Note: the PDK is modified. The flow below ran on IHP SG13G2 with a modified .lib file, in which the cells' delays, pin capacitances and power were randomly rescaled. The results are therefore not those of the original IHP SG13G2. The other PDK files (.lef, .gds, wire RC) are unchanged.

$ cat src/rtl/acc_result_drain.sv
`default_nettype none
// ============================================================================
//  Module   : acc_result_drain
//  Function : MAC accumulator reader. Captures results, requantizes them to
//             OUT_W bits (round-half-up, saturating), buffers them in a FIFO
//             and streams them out over valid/ready. Define DRAIN_STATS_EN to
//             build the saturated-result counter.
//  Revision : 1.0  initial release
// ============================================================================
module acc_result_drain #(
   parameter int ACC_W      = 16,
   parameter int OUT_W      = 8,
   parameter int SHIFT      = 4,
   parameter int FIFO_DEPTH = 4
) (
   input  logic                               clk,
   input  logic                               rst,
   input  logic                               acc_valid,
   input  logic [ACC_W-1:0]                   acc_in,
   input  logic                               acc_ovf,
   output logic                               acc_ready,
   output logic                               acc_clear,
   output logic                               out_valid,
   input  logic                               out_ready,
   output logic [OUT_W-1:0]                   out_data,
   output logic                               out_sat,
   output logic [$clog2(FIFO_DEPTH+1)-1:0]    fifo_count,
   output logic                               drop_err,
   output logic [15:0]                        sat_count
);

   localparam int                 PTR_W     = $clog2(FIFO_DEPTH);
   localparam int                 CNT_W     = $clog2(FIFO_DEPTH+1);
   localparam logic [ACC_W:0]     C_OUT_MAX = (ACC_W+1)'((2**OUT_W) - 1);
   localparam logic [CNT_W-1:0]   C_FULL    = CNT_W'(FIFO_DEPTH);

   // ---------------------------------------------------------------------
   // Requantization (one extra bit keeps the rounding carry)
   // ---------------------------------------------------------------------
   logic [ACC_W:0]   rq_val;
   logic             rq_sat;
   logic [OUT_W-1:0] rq_data;

   generate
      if (SHIFT == 0) begin : g_no_round
         assign rq_val = {1'b0, acc_in};
      end else begin : g_round
         localparam logic [ACC_W:0] C_HALF = (ACC_W+1)'(1) << (SHIFT-1);
         logic [ACC_W:0] rq_sum;
         assign rq_sum = {1'b0, acc_in} + C_HALF;
         assign rq_val = rq_sum >> SHIFT;
      end
   endgenerate

   assign rq_sat  = acc_ovf || (rq_val > C_OUT_MAX);
   assign rq_data = rq_sat ? {OUT_W{1'b1}} : rq_val[OUT_W-1:0];

   // ---------------------------------------------------------------------
   // FIFO control
   // ---------------------------------------------------------------------
   logic [OUT_W:0]     mem_q [FIFO_DEPTH];
   logic [PTR_W-1:0]   wr_ptr_q, wr_ptr_d;
   logic [PTR_W-1:0]   rd_ptr_q, rd_ptr_d;
   logic [CNT_W-1:0]   count_q, count_d;
   logic               drop_q, drop_d;
   logic               clear_q, clear_d;
   logic               push, pop;

   assign acc_ready = (count_q != C_FULL);
   assign out_valid = (count_q != '0);
   assign push      = acc_valid && acc_ready;
   assign pop       = out_valid && out_ready;

   always_comb begin
      wr_ptr_d = wr_ptr_q;
      rd_ptr_d = rd_ptr_q;
      count_d  = count_q;
      drop_d   = drop_q;
      clear_d  = push;
      if (push) wr_ptr_d = wr_ptr_q + PTR_W'(1);
      if (pop)  rd_ptr_d = rd_ptr_q + PTR_W'(1);
      case ({push, pop})
         2'b10:   count_d = count_q + CNT_W'(1);
         2'b01:   count_d = count_q - CNT_W'(1);
         default: count_d = count_q;
      endcase
      // A pop on the same edge does not free space for a blocked result.
      if (acc_valid && !acc_ready) drop_d = 1'b1;
   end

   always_ff @(posedge clk) begin
      if (rst) begin
         for (int i = 0; i < FIFO_DEPTH; i++) mem_q[i] <= '0;
         wr_ptr_q <= '0;
         rd_ptr_q <= '0;
         count_q  <= '0;
         drop_q   <= 1'b0;
         clear_q  <= 1'b0;
      end else begin
         if (push) mem_q[wr_ptr_q] <= {rq_sat, rq_data};
         wr_ptr_q <= wr_ptr_d;
         rd_ptr_q <= rd_ptr_d;
         count_q  <= count_d;
         drop_q   <= drop_d;
         clear_q  <= clear_d;
      end
   end

   assign {out_sat, out_data} = mem_q[rd_ptr_q];
   assign fifo_count          = count_q;
   assign drop_err            = drop_q;
   assign acc_clear           = clear_q;

   // ---------------------------------------------------------------------
   // Saturation statistics
   // ---------------------------------------------------------------------
`ifdef DRAIN_STATS_EN
   logic [15:0] sat_cnt_q, sat_cnt_d;

   always_comb begin
      sat_cnt_d = sat_cnt_q;
      if (push && rq_sat && (sat_cnt_q != 16'hFFFF)) sat_cnt_d = sat_cnt_q + 16'd1;
   end

   always_ff @(posedge clk) begin
      if (rst) sat_cnt_q <= '0;
      else     sat_cnt_q <= sat_cnt_d;
   end

   assign sat_count = sat_cnt_q;
`else
   assign sat_count = '0;
`endif

endmodule
`default_nettype wire

$ cat config.mk
export PLATFORM = ihp-sg13g2
export DESIGN_NAME = acc_result_drain
export DESIGN_NICKNAME = d
export VERILOG_FILES = /design/src/rtl/acc_result_drain.sv
export SDC_FILE = /design/constraint.sdc
export NUM_CORES = 1
export LEC_CHECK = 0
export BUFFER_PORTS_ARGS = -buffer_cell sg13g2_buf_2
export CAP_MARGIN = 5
export CORE_ASPECT_RATIO = 1.25
export CORE_MARGIN = 24
export CORE_UTILIZATION = 60
export DETAILED_ROUTE_END_ITERATION = 6
export HOLD_SLACK_MARGIN = 0.06
export LIB_FILES = /design/modified/sg13g2_stdcell_typ_1p20V_25C.lib
export PLACE_DENSITY = 0.87
export SLEW_MARGIN = 15
export SYNTH_ARGS = -nofsm -noshare
export SYNTH_HDL_FRONTEND = slang
export SYNTH_SLANG_ARGS = --single-unit
export TNS_END_PERCENT = 30
$ cat constraint.sdc
create_clock -name clk -period 3.3 [get_ports clk]
set_input_delay 0.165 -clock clk [delete_from_list [all_inputs] [get_ports clk]]
set_output_delay 0.165 -clock clk [all_outputs]
set_load 0.01 [all_outputs]
$ cat ihp-sg13g2_excerpts/config.mk
# Some lines of ihp-sg13g2/config.mk
# A value set with ?= is a default, which the design's own settings replace.
export DONT_USE_CELLS += \
sg13g2_lgcp_1 \
sg13g2_sighold \
sg13g2_slgcp_1 \
sg13g2_dfrbp_2
export IO_PLACER_V ?= Metal2
export IO_PLACER_H ?= Metal3
export MIN_ROUTING_LAYER    ?= Metal2
export MAX_ROUTING_LAYER    ?= Metal5
$ cat ihp-sg13g2_excerpts/tech.lef
# Some lines of ihp-sg13g2/lef/sg13g2_tech.lef
LAYER Metal1
  TYPE ROUTING ;
  DIRECTION HORIZONTAL ;
  PITCH 0.42 ;
  WIDTH 0.16 ;
END Metal1
LAYER Metal2
  TYPE ROUTING ;
  DIRECTION VERTICAL ;
  PITCH 0.48 ;
  WIDTH 0.20 ;
END Metal2
LAYER Metal3
  TYPE ROUTING ;
  DIRECTION HORIZONTAL ;
  PITCH 0.42 ;
  WIDTH 0.20 ;
END Metal3
LAYER Metal4
  TYPE ROUTING ;
  DIRECTION VERTICAL ;
  PITCH 0.48 ;
  WIDTH 0.20 ;
END Metal4
LAYER Metal5
  TYPE ROUTING ;
  DIRECTION HORIZONTAL ;
  PITCH 0.42 ;
  WIDTH 0.20 ;
END Metal5
# Some lines of ihp-sg13g2/lef/sg13g2_stdcell.lef
SITE CoreSite
  CLASS CORE ;
  SIZE 0.48 BY 3.78 ;
END CoreSite
$ cat ihp-sg13g2_excerpts/setRC.tcl
# Some lines of ihp-sg13g2/setRC.tcl
# Resistance in kohm and capacitance in pF, per um of wire. Final timing uses extracted values instead.
set_layer_rc -layer Metal2 -resistance 2.53519E-03 -capacitance 1.69121E-04
set_layer_rc -layer Metal3 -resistance 1.54329E-03 -capacitance 1.82832E-04
set_layer_rc -layer Metal4 -resistance 6.31424E-04 -capacitance 1.66454E-04
set_layer_rc -layer Metal5 -resistance 6.84051E-04 -capacitance 8.57431E-05
set_wire_rc -signal -resistance 2.07259E-03 -capacitance 1.73072E-04
set_wire_rc -clock -resistance 2.48603E-03 -capacitance 1.44812E-04
$ cat ihp-sg13g2_excerpts/modified/cells.lib
/* Modified .lib (not the original IHP SG13G2 values) */
/* An excerpt, not the whole library; the values are the modified ones that the flow read. It holds,
   for a selection of cell families, the type with the most instances after synthesis of the first
   run. Some cells of the worst setup path after synthesis of the first run are included. Some of
   that path's arcs have their delay table, with only the index points near the path's slews and
   loads. The other tables are samples, cut to their first index points. Other cells, attributes and
   tables are omitted. */
/* /design/modified/sg13g2_stdcell_typ_1p20V_25C.lib (modified) */
library (sg13g2_stdcell_typ_1p20V_25C) {
  delay_model : table_lookup;
  capacitive_load_unit (1,pf);
  leakage_power_unit : "1pW";
  time_unit : "1ns";
  voltage_unit : "1V";
  input_threshold_pct_fall : 50;
  input_threshold_pct_rise : 50;
  nom_voltage : 1.2;
  output_threshold_pct_fall : 50;
  output_threshold_pct_rise : 50;
  slew_lower_threshold_pct_fall : 20;
  slew_lower_threshold_pct_rise : 20;
  slew_upper_threshold_pct_fall : 80;
  slew_upper_threshold_pct_rise : 80;
  power_lut_template (POWER_7x7ds1) {
    variable_1 : input_transition_time;
    variable_2 : total_output_net_capacitance;
  }
  lu_table_template (TIMING_DELAY_7x7ds1) {
    variable_1 : input_net_transition;
    variable_2 : total_output_net_capacitance;
  }
  power_lut_template (passive_POWER_7x1ds1) {
    variable_1 : input_transition_time;
  }
  cell (sg13g2_a21oi_1) {
    area : 9.072;
    cell_leakage_power : 115.622;
    pin (Y) {
      direction : "output";
      function : "!((A1*A2)+B1)";
      max_capacitance : 0.3;
      timing () {
        related_pin : "A1";
        timing_sense : negative_unate;
        timing_type : combinational;
        cell_rise (TIMING_DELAY_7x7ds1) {
          index_1 ("0.0186, 0.0966");
          index_2 ("0.001, 0.0234, 0.039");
          values ( \
            "0.0450338, 0.171555, 0.257987", \
            "0.0697419, 0.202716, 0.289554" \
          );
        }
      }
    }
    pin (A1) {
      direction : "input";
      capacitance : 0.00241114;
      rise_capacitance : 0.00238874;
      fall_capacitance : 0.00243354;
    }
    pin (A2) {
      direction : "input";
      capacitance : 0.00243959;
      rise_capacitance : 0.00247666;
      fall_capacitance : 0.00240253;
    }
    pin (B1) {
      direction : "input";
      capacitance : 0.00230263;
      rise_capacitance : 0.00235904;
      fall_capacitance : 0.00224623;
    }
  }
  cell (sg13g2_and3_1) {
    area : 12.7008;
    cell_leakage_power : 161.328;
    pin (X) {
      direction : "output";
      function : "(A*B*C)";
      max_capacitance : 0.3;
      timing () {
        related_pin : "A";
        timing_sense : positive_unate;
        timing_type : combinational;
        cell_rise (TIMING_DELAY_7x7ds1) {
          index_1 ("0.0186, 0.0966, 0.174");
          index_2 ("0.001, 0.0234");
          values ( \
            "0.0782133, 0.143992", \
            "0.105879, 0.172102", \
            "0.126019, 0.193577" \
          );
        }
      }
    }
    pin (A) {
      direction : "input";
      capacitance : 0.00263715;
      rise_capacitance : 0.00262974;
      fall_capacitance : 0.00264454;
    }
    pin (B) {
      direction : "input";
      capacitance : 0.00261499;
      rise_capacitance : 0.00265879;
      fall_capacitance : 0.00257118;
    }
    pin (C) {
      direction : "input";
      capacitance : 0.00262338;
      rise_capacitance : 0.00267967;
      fall_capacitance : 0.00256708;
    }
  }
  cell (sg13g2_buf_1) {
    area : 7.2576;
    cell_leakage_power : 150.031;
    pin (X) {
      direction : "output";
      function : "A";
      max_capacitance : 0.3;
    }
    pin (A) {
      direction : "input";
      capacitance : 0.00199178;
      rise_capacitance : 0.0020176;
      fall_capacitance : 0.00196596;
    }
  }
  cell (sg13g2_buf_4) {
    area : 14.5152;
    pin (X) {
      direction : "output";
      function : "A";
      max_capacitance : 1.2;
      timing () {
        related_pin : "A";
        timing_sense : positive_unate;
        timing_type : combinational;
        cell_fall (TIMING_DELAY_7x7ds1) {
          index_1 ("0.0186, 0.0966, 0.174");
          index_2 ("0.001, 0.0936");
          values ( \
            "0.0761824, 0.154508", \
            "0.121811, 0.201367", \
            "0.15192, 0.234022" \
          );
        }
      }
    }
    pin (A) {
      direction : "input";
      capacitance : 0.00325789;
      rise_capacitance : 0.0033961;
      fall_capacitance : 0.0031197;
    }
  }
  cell (sg13g2_dfrbpq_1) {
    area : 48.9888;
    cell_leakage_power : 607.514;
    pin (Q) {
      direction : "output";
      function : "IQ";
      max_capacitance : 0.3;
      timing () {
        related_pin : "CLK";
        timing_sense : non_unate;
        timing_type : rising_edge;
        cell_rise (TIMING_DELAY_7x7ds1) {
          index_1 ("0.0186, 0.0966, 0.174");
          index_2 ("0.001, 0.0234");
          values ( \
            "0.154749, 0.21934", \
            "0.191944, 0.257105", \
            "0.217356, 0.282398" \
          );
        }
      }
    }
    pin (CLK) {
      direction : "input";
      capacitance : 0.00199417;
      rise_capacitance : 0.00213793;
      fall_capacitance : 0.00182645;
      internal_power () {
        rise_power (passive_POWER_7x1ds1) {
          index_1 ("0.0186, 0.0966");
          values ( \
            "0.00784323, 0.00756895" \
          );
        }
      }
    }
    pin (D) {
      direction : "input";
      capacitance : 0.00102213;
      rise_capacitance : 0.00101486;
      fall_capacitance : 0.0010294;
    }
    pin (RESET_B) {
      direction : "input";
      capacitance : 0.0036624;
      rise_capacitance : 0.00366954;
      fall_capacitance : 0.00365643;
    }
    ff (IQ,IQN) {
      clear : "RESET_B'";
      clocked_on : "CLK";
      next_state : "D";
    }
  }
  cell (sg13g2_inv_1) {
    area : 5.4432;
    cell_leakage_power : 98.285;
    pin (Y) {
      direction : "output";
      function : "!(A)";
      max_capacitance : 0.3;
      timing () {
        related_pin : "A";
        timing_sense : negative_unate;
        timing_type : combinational;
        cell_rise (TIMING_DELAY_7x7ds1) {
          index_1 ("0.0186, 0.0966, 0.174");
          index_2 ("0.001, 0.0234");
          values ( \
            "0.0180969, 0.0747093", \
            "0.0350534, 0.112094", \
            "0.0435242, 0.141706" \
          );
        }
      }
    }
    pin (A) {
      direction : "input";
      capacitance : 0.00272408;
      rise_capacitance : 0.00277324;
      fall_capacitance : 0.00267492;
    }
  }
  cell (sg13g2_mux2_1) {
    area : 18.144;
    cell_leakage_power : 349.801;
    pin (X) {
      direction : "output";
      function : "(!S*A0)+(S*A1)";
      max_capacitance : 0.3;
      timing () {
        related_pin : "A0";
        timing_sense : positive_unate;
        timing_type : combinational;
        cell_fall (TIMING_DELAY_7x7ds1) {
          index_1 ("0.0186, 0.0966");
          index_2 ("0.001, 0.0234");
          values ( \
            "0.103017, 0.181913", \
            "0.13651, 0.216562" \
          );
        }
      }
      internal_power () {
        related_pin : "S";
        rise_power (POWER_7x7ds1) {
          index_1 ("0.0186, 0.0966");
          index_2 ("0.001, 0.0234");
          values ( \
            "0.00798756, 0.00832249", \
            "0.00790718, 0.00822512" \
          );
        }
      }
    }
    pin (A0) {
      direction : "input";
      capacitance : 0.002002;
      rise_capacitance : 0.00203257;
      fall_capacitance : 0.00197142;
    }
    pin (A1) {
      direction : "input";
      capacitance : 0.00207692;
      rise_capacitance : 0.00210737;
      fall_capacitance : 0.00204647;
    }
    pin (S) {
      direction : "input";
      capacitance : 0.00363622;
      rise_capacitance : 0.00366954;
      fall_capacitance : 0.0036029;
    }
  }
  cell (sg13g2_nand3_1) {
    area : 9.072;
    cell_leakage_power : 91.544;
    pin (Y) {
      direction : "output";
      function : "!(A*B*C)";
      max_capacitance : 0.3;
      timing () {
        related_pin : "A";
        timing_sense : negative_unate;
        timing_type : combinational;
        cell_rise (TIMING_DELAY_7x7ds1) {
          index_1 ("0.0186, 0.0966");
          index_2 ("0.001, 0.0234");
          values ( \
            "0.0381717, 0.133187", \
            "0.0734484, 0.197228" \
          );
        }
      }
    }
    pin (A) {
      direction : "input";
      capacitance : 0.00270698;
      rise_capacitance : 0.0027408;
      fall_capacitance : 0.00267317;
    }
    pin (B) {
      direction : "input";
      capacitance : 0.00282892;
      rise_capacitance : 0.00292802;
      fall_capacitance : 0.00272983;
    }
    pin (C) {
      direction : "input";
      capacitance : 0.00280042;
      rise_capacitance : 0.00291423;
      fall_capacitance : 0.0026866;
    }
  }
  cell (sg13g2_nor2b_1) {
    area : 9.072;
    cell_leakage_power : 190.177;
    pin (Y) {
      direction : "output";
      function : "!(A+!B_N)";
      max_capacitance : 0.3;
      timing () {
        related_pin : "A";
        timing_sense : negative_unate;
        timing_type : combinational;
        cell_rise (TIMING_DELAY_7x7ds1) {
          index_1 ("0.0186, 0.0966");
          index_2 ("0.001, 0.0234");
          values ( \
            "0.0324962, 0.154641", \
            "0.0535938, 0.187091" \
          );
        }
      }
      internal_power () {
        related_pin : "B_N";
        rise_power (POWER_7x7ds1) {
          index_1 ("0.0186, 0.0966, 0.174");
          index_2 ("0.001, 0.0234");
          values ( \
            "0.00397291, 0.00412521", \
            "0.0038822, 0.00407714", \
            "0.00385183, 0.00403088" \
          );
        }
      }
    }
    pin (A) {
      direction : "input";
      capacitance : 0.00207567;
      rise_capacitance : 0.00212814;
      fall_capacitance : 0.0020232;
    }
    pin (B_N) {
      direction : "input";
      capacitance : 0.00160881;
      rise_capacitance : 0.00163025;
      fall_capacitance : 0.00158738;
    }
  }
  cell (sg13g2_o21ai_1) {
    area : 9.072;
    cell_leakage_power : 124.107;
    pin (Y) {
      direction : "output";
      function : "!((A1+A2)*B1)";
      max_capacitance : 0.3;
      timing () {
        related_pin : "A1";
        timing_sense : negative_unate;
        timing_type : combinational;
        cell_rise (TIMING_DELAY_7x7ds1) {
          index_1 ("0.0186, 0.0966");
          index_2 ("0.001, 0.0234");
          values ( \
            "0.0949149, 0.31755", \
            "0.135395, 0.363565" \
          );
        }
      }
    }
    pin (A1) {
      direction : "input";
      capacitance : 0.00300068;
      rise_capacitance : 0.00308312;
      fall_capacitance : 0.00291824;
    }
    pin (A2) {
      direction : "input";
      capacitance : 0.00297313;
      rise_capacitance : 0.00313951;
      fall_capacitance : 0.00280676;
    }
    pin (B1) {
      direction : "input";
      capacitance : 0.00285657;
      rise_capacitance : 0.00293666;
      fall_capacitance : 0.00277648;
    }
  }
  cell (sg13g2_or2_1) {
    area : 9.072;
    cell_leakage_power : 198.768;
    pin (X) {
      direction : "output";
      function : "(A+B)";
      max_capacitance : 0.3;
      timing () {
        related_pin : "A";
        timing_sense : positive_unate;
        timing_type : combinational;
        cell_fall (TIMING_DELAY_7x7ds1) {
          index_1 ("0.0186, 0.0966");
          index_2 ("0.001, 0.0234");
          values ( \
            "0.140947, 0.239212", \
            "0.185574, 0.285088" \
          );
        }
      }
    }
    pin (A) {
      direction : "input";
      capacitance : 0.00254281;
      rise_capacitance : 0.00253308;
      fall_capacitance : 0.00255254;
    }
    pin (B) {
      direction : "input";
      capacitance : 0.00236603;
      rise_capacitance : 0.00241943;
      fall_capacitance : 0.00231263;
    }
  }
  cell (sg13g2_or3_1) {
    area : 12.7008;
    pin (X) {
      direction : "output";
      function : "(A+B+C)";
      max_capacitance : 0.3;
      timing () {
        related_pin : "A";
        timing_sense : positive_unate;
        timing_type : combinational;
        cell_fall (TIMING_DELAY_7x7ds1) {
          index_1 ("0.0186, 0.0966");
          index_2 ("0.001, 0.0234");
          values ( \
            "0.202107, 0.316022", \
            "0.243159, 0.357309" \
          );
        }
      }
    }
    pin (A) {
      direction : "input";
      capacitance : 0.00267206;
      rise_capacitance : 0.00268295;
      fall_capacitance : 0.00266117;
    }
    pin (B) {
      direction : "input";
      capacitance : 0.00260346;
      rise_capacitance : 0.00264131;
      fall_capacitance : 0.00256561;
    }
    pin (C) {
      direction : "input";
      capacitance : 0.00247517;
      rise_capacitance : 0.00257437;
      fall_capacitance : 0.00237598;
    }
  }
  cell (sg13g2_tiehi) {
    area : 7.2576;
    cell_leakage_power : 65.6147;
    pin (L_HI) {
      direction : "output";
      function : "1";
    }
  }
  cell (sg13g2_xor2_1) {
    area : 14.5152;
    cell_leakage_power : 351.152;
    pin (X) {
      direction : "output";
      function : "(A^B)";
      max_capacitance : 0.3;
      timing () {
        related_pin : "A";
        timing_sense : non_unate;
        timing_type : combinational;
        cell_rise (TIMING_DELAY_7x7ds1) {
          index_1 ("0.0186, 0.0966");
          index_2 ("0.001, 0.0234");
          values ( \
            "0.060488, 0.196387", \
            "0.0899598, 0.23048" \
          );
        }
      }
    }
    pin (A) {
      direction : "input";
      capacitance : 0.00413659;
      rise_capacitance : 0.00418583;
      fall_capacitance : 0.00408735;
    }
    pin (B) {
      direction : "input";
      capacitance : 0.00369764;
      rise_capacitance : 0.00375607;
      fall_capacitance : 0.0036392;
    }
  }
}
(results with the modified .lib)
# Cells and area after synthesis of the first run, for the excerpt's cell types

Instances and area:

| cell                          | number | area of all instances (µm²) |
|---|---|---|
| dfrbpq_1                      | 47     | 2302.5 |
| buf_1                         | 28     | 203.2 |
| nor2b_1                       | 27     | 244.9 |
| mux2_1                        | 25     | 453.6 |
| a21oi_1                       | 15     | 136.1 |
| inv_1                         | 15     | 81.6 |
| nand3_1                       | 11     | 99.8 |
| o21ai_1                       | 7      | 63.5 |
| and3_1                        | 5      | 63.5 |
| xor2_1                        | 3      | 43.5 |
| or2_1                         | 3      | 27.2 |
| or3_1                         | 2      | 25.4 |
| buf_4                         | 1      | 14.5 |
| tiehi                         | 1      | 7.3 |
| types not in the excerpt (19) | 73     | 1008.8 |
| all cells                     | 263    | 4775.5 |

# Slew, load and delay along the worst setup path after synthesis of the first run

No wires, ideal clock.

Kind: input port to flip-flop
Input arrival: 0.1650 ns

Arc by arc:

| cell   | timing arc | edge in and out | input slew (ns) | fanout | output load (pF) | cell delay (ns) | output arrival (ns) |
|---|---|---|---|---|---|---|---|
| or2_1  | A->X       | fall->fall      | 0.0000          | 2      | 0.0061           | 0.1528          | 0.3178 |
| or4_1  | D->X       | fall->fall      | 0.0559          | 1      | 0.0031           | 0.2452          | 0.5630 |
| buf_4  | A->X       | fall->fall      | 0.0646          | 8      | 0.0178           | 0.1174          | 0.6804 |
| or3_1  | A->X       | fall->fall      | 0.0367          | 4      | 0.0081           | 0.2479          | 0.9282 |
| mux2_1 | A0->X      | fall->fall      | 0.0756          | 1      | 0.0010           | 0.1276          | 1.0558 |

Data arrival time: 1.0558 ns
Data required time: 3.1789 ns
Slack: 2.1231 ns

(results with the modified .lib)
==> results by group, run 1 <==
Status
  • Status: complete, no violations

Worst setup path
  • Startpoint-to-endpoint class of the critical path: reg2reg
  • Arrival time at the worst endpoint: 1.68 ns
  • Worst Reg-to-Reg Cells: 4
  • R2R setup slack: 1.78 ns
  • Reg-to-reg critical path startpoint: fifo_count[0]$_SDFFE_PP0P_
  • R2r endpoint: mem_q[1][6]$_SDFFCE_PN0P_
  • Required time of the critical path: 3.46 ns
  • Startpoint types: register
  • Kind of end point of the critical path: register
  • Worst Path Max Fanout: 8

Logic synthesis
  • Sequential cell area fraction in the yosys report: 48.2%
  • Gate count after technology mapping: 263
  • Distinct cell type count of the synthesized netlist: 33
  • Yosys warning count: 1
  • Netlist area before placement: 0.00478 mm²
  • Average footprint of a synthesized cell: 18.2 µm²
  • Synthesized flop and latch total: 47

Layout
  • Fill count: 370
  • Ant. Diodes: 0
  • Final nets: 371
  • Final std cell area, no fill: 0.00552 mm²
  • Final design utilization: 73.3%
  • Post-layout instance count excluding filler cells: 349
  • Commonest cells after routing, fill and taps aside: 47 x dfrbpq_1, 47 x tiehi, 33 x buf_2, 27 x nor2b_1, 25 x mux2_1
  • Share of layout cells above drive strength 1: 12.9%
  • Synthesis-to-layout area growth: 15.5%

Drt
  • Number of remaining DRC errors: 0
  • Wire length per cell after detailed routing: 24.6 µm
  • Metal3 Routed Length: 3.38 mm
  • Detailed Route Iter0 Violations: 125
  • Detailed Routing Iterations Pass 1: 4
  • Metal4 wire length: 211 µm
  • Number of vias per cell after detailed routing: 5.63
  • Routed length on Metal2: 4.98 mm
  • Via count: 1966
  • Post-detailed-routing wire length: 8.58 mm
  • Final ANT Viol Nets: 0

Min path
  • Min-delay worst type: in2reg
  • Worst hold path depth: 3
  • Hold path startpoint: acc_valid
  • Hold-critical path endpoint: drop_err$_SDFFE_PP0P_

Die
  • Vertical die dimension: 148 µm
  • Chip Width: 128 µm
  • I/O pin total: 53
  • Core footprint: 0.00753 mm²
  • Number of tap cells inserted: 0
  • Effective utilization at floorplan: 63.4%
  • Rows: 25
  • Area enclosed by the die boundary: 0.0189 mm²

Clock tree
  • CTS tree: built
  • Count of hold buffers inserted by post-cts repair: 0
  • Cells resized by post-CTS repair: 0
  • TritonCTS Buffers: 9
  • Total setup buffers inserted after CTS: 0
  • Latest clock arrival within the worst-skew pair: 0.28 ns
  • Clock Sinks: 47
  • Clock root cell: buf_4
  • Post-CTS clock slew at the launch and capture registers of the worst setup and hold paths: 0.05 ns
  • CTS H-tree depth: 3
  • Maximum clock insertion buffer count: 2

STA
  • Worst Max-Slew Pin Slew: 0.729 ns
  • Number of max-slew violations in the final report: 0
  • Hold_ws: 0.110 ns
  • Achievable Freq: 658 MHz
  • Setup repair after global routing missed its margin: false
  • Final Critical Period: 1.52 ns
  • Pins over their fanout limit: 0
  • Count of endpoints failing hold in the final timing report: 0
  • Final Skew: 0.00432 ns
  • Relative max-transition margin: 70.9%
  • Final period util: 46.0%
  • Count of endpoints failing setup in the final report: 0
  • Final worst slack: 1.78 ns
  • Final setup TNS: 0 ns

Placed design
  • Routability cong.: 0.509
  • Placed cell count: 339
  • Placed Area: 0.00538 mm²
  • # port buffers: 33
  • Worst slack at placement: 1.73 ns
  • HPWL Detailed: 6.80 mm

Global route
  • Total global routing overflow: 0
  • Overall track demand over capacity in global routing: 6.44%
  • Number of antenna violations at the first check in global routing: 0
  • Pin count of the biggest net entering global routing: 9
  • Wire length of the first global-routing pass: 13.2 mm
  • Number of global-route vias before repair: 1920

Pwr
  • P_leak: 175 nW
  • Peak supply drop: 3.13 mV
  • Power density over the cells: 165 mW/mm²
  • Total power consumption of the routed design: 0.911 mW

Job
  • Maximum Capacitance Violations: 0
==> registers in the layout (all words and copies together) (netlist names), named ones only <==
name,count
mem_q,36
fifo_count,3
rd_ptr_q,2
wr_ptr_q,2
acc_clear,1
drop_err,1
==> power by group <==
| group | switching (mW) | internal, mW |
|---|---|---|
| Combinational | 0.0582 | 0.0690 |
| Clock | 0.0980 | 0.0986 |
| Sequential | 0.0117 | 0.575 |
==> how the worst max path moves through the flow <==
stage                                           from                   endpoint  slack [ns]
after floorplan                           acc_in[12]  mem_q[0][1]$_SDFFCE_PN0P_        2.12
after global placement      wr_ptr_q[0]$_SDFFE_PP0P_  mem_q[1][4]$_SDFFCE_PN0P_        1.79
after detailed placement  fifo_count[1]$_SDFFE_PP0P_  mem_q[1][6]$_SDFFCE_PN0P_        1.73
after CTS                 fifo_count[1]$_SDFFE_PP0P_  mem_q[1][6]$_SDFFCE_PN0P_        1.72
after global routing      fifo_count[1]$_SDFFE_PP0P_  mem_q[2][4]$_SDFFCE_PN0P_        1.59
final                     fifo_count[0]$_SDFFE_PP0P_  mem_q[1][6]$_SDFFCE_PN0P_        1.78
==> synthesized netlist by cell type (all sizes together) <==
master	number	area [µm²]
nand2b	5	45.4
or2	3	27.2
xor2	3	43.5
mux2	25	454
nor4	5	65.3
nand4	2	21.8
or3	3	39.9
tiehi	1	7.26
nor2b	27	245
and2	1	9.07
and3	5	63.5
tielo	1	7.26
nor3	11	99.8
xnor2	2	29.0
or4	1	14.5
nand2	7	50.8
a21oi	16	151
inv	15	81.6
o21ai	7	63.5
dfrbpq	47	2300
nor2	9	65.3
and4	3	43.5
a22oi	1	10.8
a21o	11	140
nand3b	2	25.4
mux4	9	343
buf	30	227
nand3	11	99.8
==> layer usage <==
layer	vias up	global-route usage (%)	share of wire [%]
Metal5	-	0	0
Metal4	0	0	2.5
Metal3	44	8.92	39
Metal2	866	17.8	58
Metal1	1056	-	-
==> layout make-up <==
| type | count | area [µm²] | area share (%) |
|---|---|---|---|
| Tie cell | 63 | 457 | 8.29 |
| Inverter | 15 | 81.6 | 1.48 |
| Sequential cell | 47 | 2300 | 41.7 |
| Multi-Input combinational cell | 169 | 2150 | 39.0 |
| Clock buffer | 10 | 138 | 2.50 |
| Timing Repair Buffer | 45 | 386 | 7.01 |
==> worst max-delay path: stages, from the launching register on <==
cell and delay (ns):
dfrbpq_1 0.25, nor2_1 0.11, a21oi_2 0.12, nand3_1 0.64, mux2_1 0.28
==> cells by family after synthesis <==
logic type	count (synthesis)	synth area share, %
and+or+nand+nor	95	19.2
muxes	34	16.7
buffers and inverters	45	6.46
other	2	0.304
xor gates and xnor gates	5	1.52
DFF	47	48.2
AOI/OAI and AO/OA	35	7.64
(Power assumes the default switching activity.)
==> inputs of run 2 (changes only) <==
--- a/config.mk
+++ b/config.mk
@@ -9,11 +9,11 @@
 export CAP_MARGIN = 5
 export CORE_ASPECT_RATIO = 1.25
 export CORE_MARGIN = 24
-export CORE_UTILIZATION = 60
+export CORE_UTILIZATION = 56
 export DETAILED_ROUTE_END_ITERATION = 6
 export HOLD_SLACK_MARGIN = 0.06
 export LIB_FILES = /design/modified/sg13g2_stdcell_typ_1p20V_25C.lib
-export PLACE_DENSITY = 0.87
+export PLACE_DENSITY = 0.82
 export SLEW_MARGIN = 15
 export SYNTH_ARGS = -nofsm -noshare
 export SYNTH_HDL_FRONTEND = slang
==> constraint.sdc (replaced) <==
create_clock -name clk -period 1.5 [get_ports clk]
set_input_delay 0.075 -clock clk [delete_from_list [all_inputs] [get_ports clk]]
set_output_delay 0.075 -clock clk [all_outputs]
set_load 0.01 [all_outputs]
(results with the modified .lib)
==> results by group, run 2 (same netlist as run 1, synthesis figures left out) <==
Drt
  • Routed length on Metal2: 4.97 mm (-0.32%)
  • Post-detailed-routing wire length: 8.76 mm (+2.1%)
  • Detailed Route Iter0 Violations: 91 (-27%)
  • Metal4 wire length: 280 µm (+33%)
  • Number of vias per cell after detailed routing: 5.53 (-1.8%)
  • Final ANT Viol Nets: 0 (unchanged)
  • Detailed Routing Iterations Pass 1: 4 (unchanged)
  • Via count: 1998 (+1.6%)
  • Wire length per cell after detailed routing: 24.3 µm (-1.2%)
  • Number of remaining DRC errors: 0 (unchanged)
  • Max layer used: Metal4
  • Metal3 Routed Length: 3.51 mm (+3.9%)

Layout
  • Commonest cells after routing, fill and taps aside: 47 x dfrbpq_1, 47 x tiehi, 35 x buf_2, 27 x nor2b_1, 25 x mux2_1
  • Synthesis-to-layout area growth: 17.8%
  • Share of layout cells above drive strength 1: 13.0% (+0.13 points)
  • Final nets: 383 (+3.2%)
  • Final std cell area, no fill: 0.00562 mm² (+2.0%)
  • Ant. Diodes: 0 (unchanged)
  • Most flops, register: mem_q
  • Max reg flops: 36 (unchanged)
  • Fill count: 413 (+12%)
  • Final design utilization: 69.3% (-3.9 points)

Placed design
  • Placed Area: 0.00545 mm² (+1.4%)
  • HPWL Detailed: 7.01 mm (+3.1%)
  • Routability cong.: 0.507 (-0.53%)
  • # port buffers: 33 (unchanged)

Worst setup path
  • Worst Reg-to-Reg Cells: 4 (unchanged)
  • R2R setup slack: 0.18 ns (-1.60 ns)
  • Arrival time at the worst endpoint: 1.55 ns (-0.13 ns)
  • Cell type of the slowest stage on the worst timing path: nand3_1
  • Reg-to-reg critical path startpoint: fifo_count[0]$_SDFFE_PP0P_
  • Worst Path Max Fanout: 8 (unchanged)
  • End point of the critical path: mem_q[0][2]$_SDFFCE_PN0P_
  • Startpoint-to-endpoint class of the critical path: in2reg
  • First element of the critical path: acc_valid
  • Worst path depth: 6 (+2)
  • Kind of end point of the critical path: register
  • Worst stage delay on the critical path: 0.56 ns (-0.08 ns)
  • Family with the most delay on the worst path: buffers and inverters
  • Required time of the critical path: 1.66 ns (-1.80 ns)
  • Cell-by-cell listing of the critical path: dlygate4sd3_1, buf_2, inv_1, a21oi_2, nand3_1, mux2_1
  • Worst Path Buf+Inv: 3 (+3)
  • Startpoint types: input pin
  • R2r endpoint: mem_q[0][2]$_SDFFCE_PN0P_

Min path
  • Min-delay worst type: in2reg

Global route
  • Number of global-route vias before repair: 2069 (+7.8%)
  • Total global routing overflow: 0 (unchanged)
  • Pin count of the biggest net entering global routing: 9 (unchanged)
  • Number of antenna violations at the first check in global routing: 0 (unchanged)
  • Wire length of the first global-routing pass: 13.8 mm (+4.6%)
  • Overall track demand over capacity in global routing: 6.25% (-0.19 points)

Die
  • Effective utilization at floorplan: 58.9% (-4.6 points)
  • Vertical die dimension: 151 µm (+2.4%)
  • Core footprint: 0.00811 mm² (+7.8%)
  • Number of tap cells inserted: 0 (unchanged)
  • I/O pin total: 53 (unchanged)
  • Area enclosed by the die boundary: 0.0198 mm² (+4.6%)
  • Rows: 26 (+4.0%)
  • Chip Width: 131 µm (+2.2%)

Job
  • Maximum Capacitance Violations: 0 (unchanged)

Clock tree
  • Post-CTS clock slew at the launch and capture registers of the worst setup and hold paths: 0.05 ns (about the same)
  • TritonCTS Buffers: 9 (unchanged)
  • Maximum clock insertion buffer count: 2 (unchanged)
  • CTS tree: built
  • Cells resized by post-CTS repair: 0 (unchanged)
  • Clock root cell: buf_4
  • CTS H-tree depth: 3 (unchanged)
  • Clock Sinks: 47 (unchanged)
  • Latest clock arrival within the worst-skew pair: 0.29 ns (about the same)

Status
  • Status: complete, no violations

STA
  • Worst Max-Slew Pin Slew: 0.662 ns (-0.0672 ns)
  • Setup repair after global routing missed its margin: false
  • Final period util: 92.6%
  • Final Skew: 0.0119 ns (+0.00761 ns)
  • Relative max-transition margin: 73.6% (+2.7 points)
  • Final Critical Period: 1.39 ns
  • Count of endpoints failing setup in the final report: 0 (unchanged)
  • Count of endpoints failing hold in the final timing report: 0 (unchanged)
  • Final setup TNS: 0 ns (unchanged)
  • Pins over their fanout limit: 0 (unchanged)
  • Hold_ws: 0.129 ns (+0.0185 ns)
  • Number of max-slew violations in the final report: 0 (unchanged)
  • Achievable Freq: 720 MHz

Pwr
  • P_leak: 210 nW (+20%)
  • Power density over the cells: 359 mW/mm² (+120%)
  • Peak supply drop: 4.64 mV (+48%)
  • Total power consumption of the routed design: 2.02 mW (+120%)
[run 2: changes by cell type in the layout (fill, tap and decap cells not counted), sizes merged]
cell / change
buf: +10
dlygate4sd3: +2
[run 2: layout make-up]
type	count	area [µm²]	share of cell area, %
multi-input cells	169	2150	38.2
flip-flops and latches	47	2300	40.9
inverters	15	81.6	1.45
tie cells	63	457	8.13
clock buffers	10	138	2.45
repair buffers	57	495	8.81
[run 2: worst min-delay path by stage]
stage | startpoint | endpoint | slack (ns) | cells after the start
floorplan | acc_valid | drop_err$_SDFFE_PP0P_ | 0.20 | 2
detailed placement | mem_q[2][8]$_SDFFCE_PN0P_ | mem_q[2][8]$_SDFFCE_PN0P_ | 0.26 | 2
finish | out_ready | rd_ptr_q[1]$_SDFFE_PP0P_ | 0.13 | 4
CTS | out_ready | register | 0.12 | 4
global route | out_ready | register | 0.12 | 4
global placement | mem_q[1][8]$_SDFFCE_PN0P_ | mem_q[1][8]$_SDFFCE_PN0P_ | 0.26 | 2
[run 2: power by group]
| group | total, mW | internal, mW | switching (mW) |
|---|---|---|---|
| clock | 0.441 | 0.217 | 0.224 |
| sequential | 1.29 | 1.26 | 0.0268 |
| combinational | 0.284 | 0.157 | 0.127 |
[run 2: layer usage]
layer | up-vias | GRT usage, %
Metal5 | - | 0
Metal4 | 0 | 0
Metal3 | 46 | 8.74
Metal2 | 871 | 17.2
Metal1 | 1081 | -
[run 2: through the flow]
stage                     setup WS, ns  instances
final                            0.112        361
after global routing            0.0575        361
after CTS                        0.114        361
after detailed placement         0.177        349
after global placement           0.204        349
after floorplan                  0.388        324
[run 2: timing repair]
action	4_1_cts	5_1_grt
setup buffers	0	0
hold buffers	2	0
endpoints found under the hold margin	2	0
endpoints found under the setup margin	0	0
[run 2: worst min-delay path, delay by kind of cell]
family | cells | cell delay, ns
xor+xnor | 1 | 0.09
buf+inv | 1 | 0.09
simple gates | 2 | 0.12
==> inputs of run 3 (changes only) <==
--- a/config.mk
+++ b/config.mk
@@ -8,12 +8,13 @@
 export BUFFER_PORTS_ARGS = -buffer_cell sg13g2_buf_2
 export CAP_MARGIN = 5
 export CORE_ASPECT_RATIO = 1.25
-export CORE_MARGIN = 24
+export CORE_MARGIN = 35
 export CORE_UTILIZATION = 56
 export DETAILED_ROUTE_END_ITERATION = 6
 export HOLD_SLACK_MARGIN = 0.06
 export LIB_FILES = /design/modified/sg13g2_stdcell_typ_1p20V_25C.lib
 export PLACE_DENSITY = 0.82
+export SKIP_LAST_GASP = 1
 export SLEW_MARGIN = 15
 export SYNTH_ARGS = -nofsm -noshare
 export SYNTH_HDL_FRONTEND = slang
(results with the modified .lib)
==> results by group, run 3 (same netlist as run 1, synthesis figures left out) <==
Die
  • Effective utilization at floorplan: 59.2% (+0.34 points)
  • I/O pin total: 53 (unchanged)
  • Chip Width: 153 µm (+17%)
  • Vertical die dimension: 173 µm (+15%)
  • Area enclosed by the die boundary: 0.0264 mm² (+34%)
  • Core footprint: 0.00807 mm² (-0.58%)
  • Rows: 26 (unchanged)
  • Number of tap cells inserted: 0 (unchanged)

Min path
  • Hold path startpoint: out_ready
  • Hold-critical path endpoint: rd_ptr_q[1]$_SDFFE_PP0P_
  • Worst hold path depth: 4 (unchanged)
  • Min-delay worst type: in2reg

Drt
  • Routed length on Metal2: 5.35 mm (+7.7%)
  • Metal3 Routed Length: 3.78 mm (+7.5%)
  • Metal4 wire length: 180 µm (-36%)
  • Number of remaining DRC errors: 0 (unchanged)
  • Number of vias per cell after detailed routing: 5.51 (-0.40%)
  • Final ANT Viol Nets: 0 (unchanged)
  • Via count: 1979 (-0.95%)
  • Detailed Route Iter0 Violations: 97 (+6.6%)
  • Max layer used: Metal4
  • Detailed Routing Iterations Pass 1: 4 (unchanged)
  • Post-detailed-routing wire length: 9.30 mm (+6.2%)
  • Wire length per cell after detailed routing: 25.9 µm (+6.8%)

Clock tree
  • Maximum clock insertion buffer count: 2 (unchanged)
  • Latest clock arrival within the worst-skew pair: 0.29 ns (about the same)
  • Clock root cell: buf_4
  • Clock Sinks: 47 (unchanged)
  • CTS H-tree depth: 3 (unchanged)
  • Post-CTS clock slew at the launch and capture registers of the worst setup and hold paths: 0.05 ns (about the same)
  • TritonCTS Buffers: 9 (unchanged)
  • Cells resized by post-CTS repair: 0 (unchanged)
  • CTS tree: built

Global route
  • Number of global-route vias before repair: 2062 (-0.34%)
  • Pin count of the biggest net entering global routing: 9 (unchanged)
  • Wire length of the first global-routing pass: 14.1 mm (+2.3%)
  • Number of antenna violations at the first check in global routing: 0 (unchanged)
  • Total global routing overflow: 0 (unchanged)
  • Overall track demand over capacity in global routing: 4.78% (-1.5 points)

Pwr
  • P_leak: 211 nW (+0.53%)
  • Power density over the cells: 359 mW/mm² (+0.20%)
  • Peak supply drop: 2.94 mV (-37%)

Worst setup path
  • Reg-to-reg critical path startpoint: fifo_count[0]$_SDFFE_PP0P_
  • R2r endpoint: mem_q[0][4]$_SDFFCE_PN0P_
  • Arrival time at the worst endpoint: 1.61 ns (+0.06 ns)
  • Worst Reg-to-Reg Cells: 4 (unchanged)
  • Cell-by-cell listing of the critical path: dlygate4sd3_1, buf_2, inv_1, a21oi_2, nand3_1, mux2_1
  • Cell type of the slowest stage on the worst timing path: nand3_1
  • Worst Path Max Fanout: 8 (unchanged)
  • Startpoint types: input pin
  • Required time of the critical path: 1.67 ns (about the same)
  • Worst stage delay on the critical path: 0.57 ns (about the same)
  • Startpoint-to-endpoint class of the critical path: in2reg
  • R2R setup slack: 0.13 ns (-0.05 ns)
  • Kind of end point of the critical path: register

STA
  • Count of endpoints failing setup in the final report: 0 (unchanged)
  • Final period util: 96.6% (+4.0 points)
  • Relative max-transition margin: 73.9% (+0.29 points)
  • Achievable Freq: 690 MHz (-4.2%)
  • Final Skew: 0.00533 ns (-0.00660 ns)
  • Final setup TNS: 0 ns (unchanged)
  • Count of endpoints failing hold in the final timing report: 0 (unchanged)
  • Hold_ws: 0.110 ns (-0.0187 ns)
  • Pins over their fanout limit: 0 (unchanged)
  • Number of max-slew violations in the final report: 0 (unchanged)
  • Worst Max-Slew Pin Slew: 0.654 ns (-0.00728 ns)
  • Final Critical Period: 1.45 ns (+0.0604 ns)
  • Setup repair after global routing missed its margin: true

Placed design
  • Placed Area: 0.00542 mm² (-0.67%)
  • # port buffers: 33 (unchanged)
  • HPWL Detailed: 7.36 mm (+4.9%)
  • Routability cong.: 0.496 (-2.1%)

Layout
  • Final nets: 381 (-0.52%)
  • Final design utilization: 69.7% (+0.38 points)
  • Max reg flops: 36 (unchanged)
  • Ant. Diodes: 0 (unchanged)
  • Final std cell area, no fill: 0.00562 mm² (about the same)
  • Synthesis-to-layout area growth: 17.7% (about the same)
  • Fill count: 390 (-5.6%)
  • Most flops, register: mem_q
  • Commonest cells after routing, fill and taps aside: 47 x dfrbpq_1, 47 x tiehi, 37 x buf_2, 27 x nor2b_1, 25 x mux2_1
  • Share of layout cells above drive strength 1: 13.6% (+0.63 points)

Job
  • Maximum Capacitance Violations: 0 (unchanged)

Status
  • Status: complete, no violations
==> run 3: cell count changes in the layout (fill, tap and decap cells not counted), sizes merged <==
| cell | change |
|---|---|
| dlygate4sd3 | +1 |
| buf | -3 |
==> run 3: through the flow <==
step,cells,worst slack (ns),total power [mW]
2_1_floorplan,324,0.388,1.50
3_3_place_gp,344,0.130,1.58
3_5_place_dp,344,0.106,1.59
4_1_cts,357,0.0268,2.04
5_1_grt,359,-0.0147,2.12
6_report,359,0.0513,2.02
==> run 3: worst max-delay path by stage <==
stage,startpoint,to,slack (ns),cells past startpoint
after floorplan,fifo_count[2]$_SDFFE_PP0P_,fifo_count[0]$_SDFFE_PP0P_,0.39,5
after global placement,fifo_count[0]$_SDFFE_PP0P_,mem_q[0][4]$_SDFFCE_PN0P_,0.13,4
after detailed placement,fifo_count[0]$_SDFFE_PP0P_,mem_q[0][4]$_SDFFCE_PN0P_,0.11,4
after CTS,acc_valid,mem_q[0][4]$_SDFFCE_PN0P_,0.03,6
after global routing,rst,mem_q[0][4]$_SDFFCE_PN0P_,-0.01,5
final,acc_valid,mem_q[0][4]$_SDFFCE_PN0P_,0.05,6
==> run 3: cell type report <==
class / instances / area [µm²] / share of cell area (%)
clock buffer: 10 / 138 / 2.45
inverter: 15 / 81.6 / 1.45
multi-input combinational: 169 / 2150 / 38.2
sequential: 47 / 2300 / 40.9
tie: 63 / 457 / 8.13
timing repair buffer: 55 / 494 / 8.78
==> run 3: worst max-delay path: cells and delay by family <==
family / cells / cell delay [ns]
muxes: 1 / 0.28
buffers and inverters: 3 / 0.60
AOI/OAI and AO/OA: 1 / 0.09
and+or+nand+nor: 1 / 0.57
==> run 3: routing by layer <==
| metal | global-route usage [%] | up-vias |
|---|---|---|
| Metal1 | - | 1071 |
| Metal5 | 0 | - |
| Metal2 | 12.8 | 877 |
| Metal4 | 0.0328 | 0 |
| Metal3 | 6.91 | 31 |
==> run 3: repair_timing <==
item,4_1_cts,5_1_grt
hold buffers,3,0
setup buffers,0,2
endpoints found under the setup margin,0,9
hold endpoints to repair,7,0
==> run 3: report_power, final <==
| group | internal (mW) | switching [mW] |
|---|---|---|
| combinational | 0.157 | 0.127 |
| clock | 0.217 | 0.224 |
| sequential | 1.26 | 0.0297 |
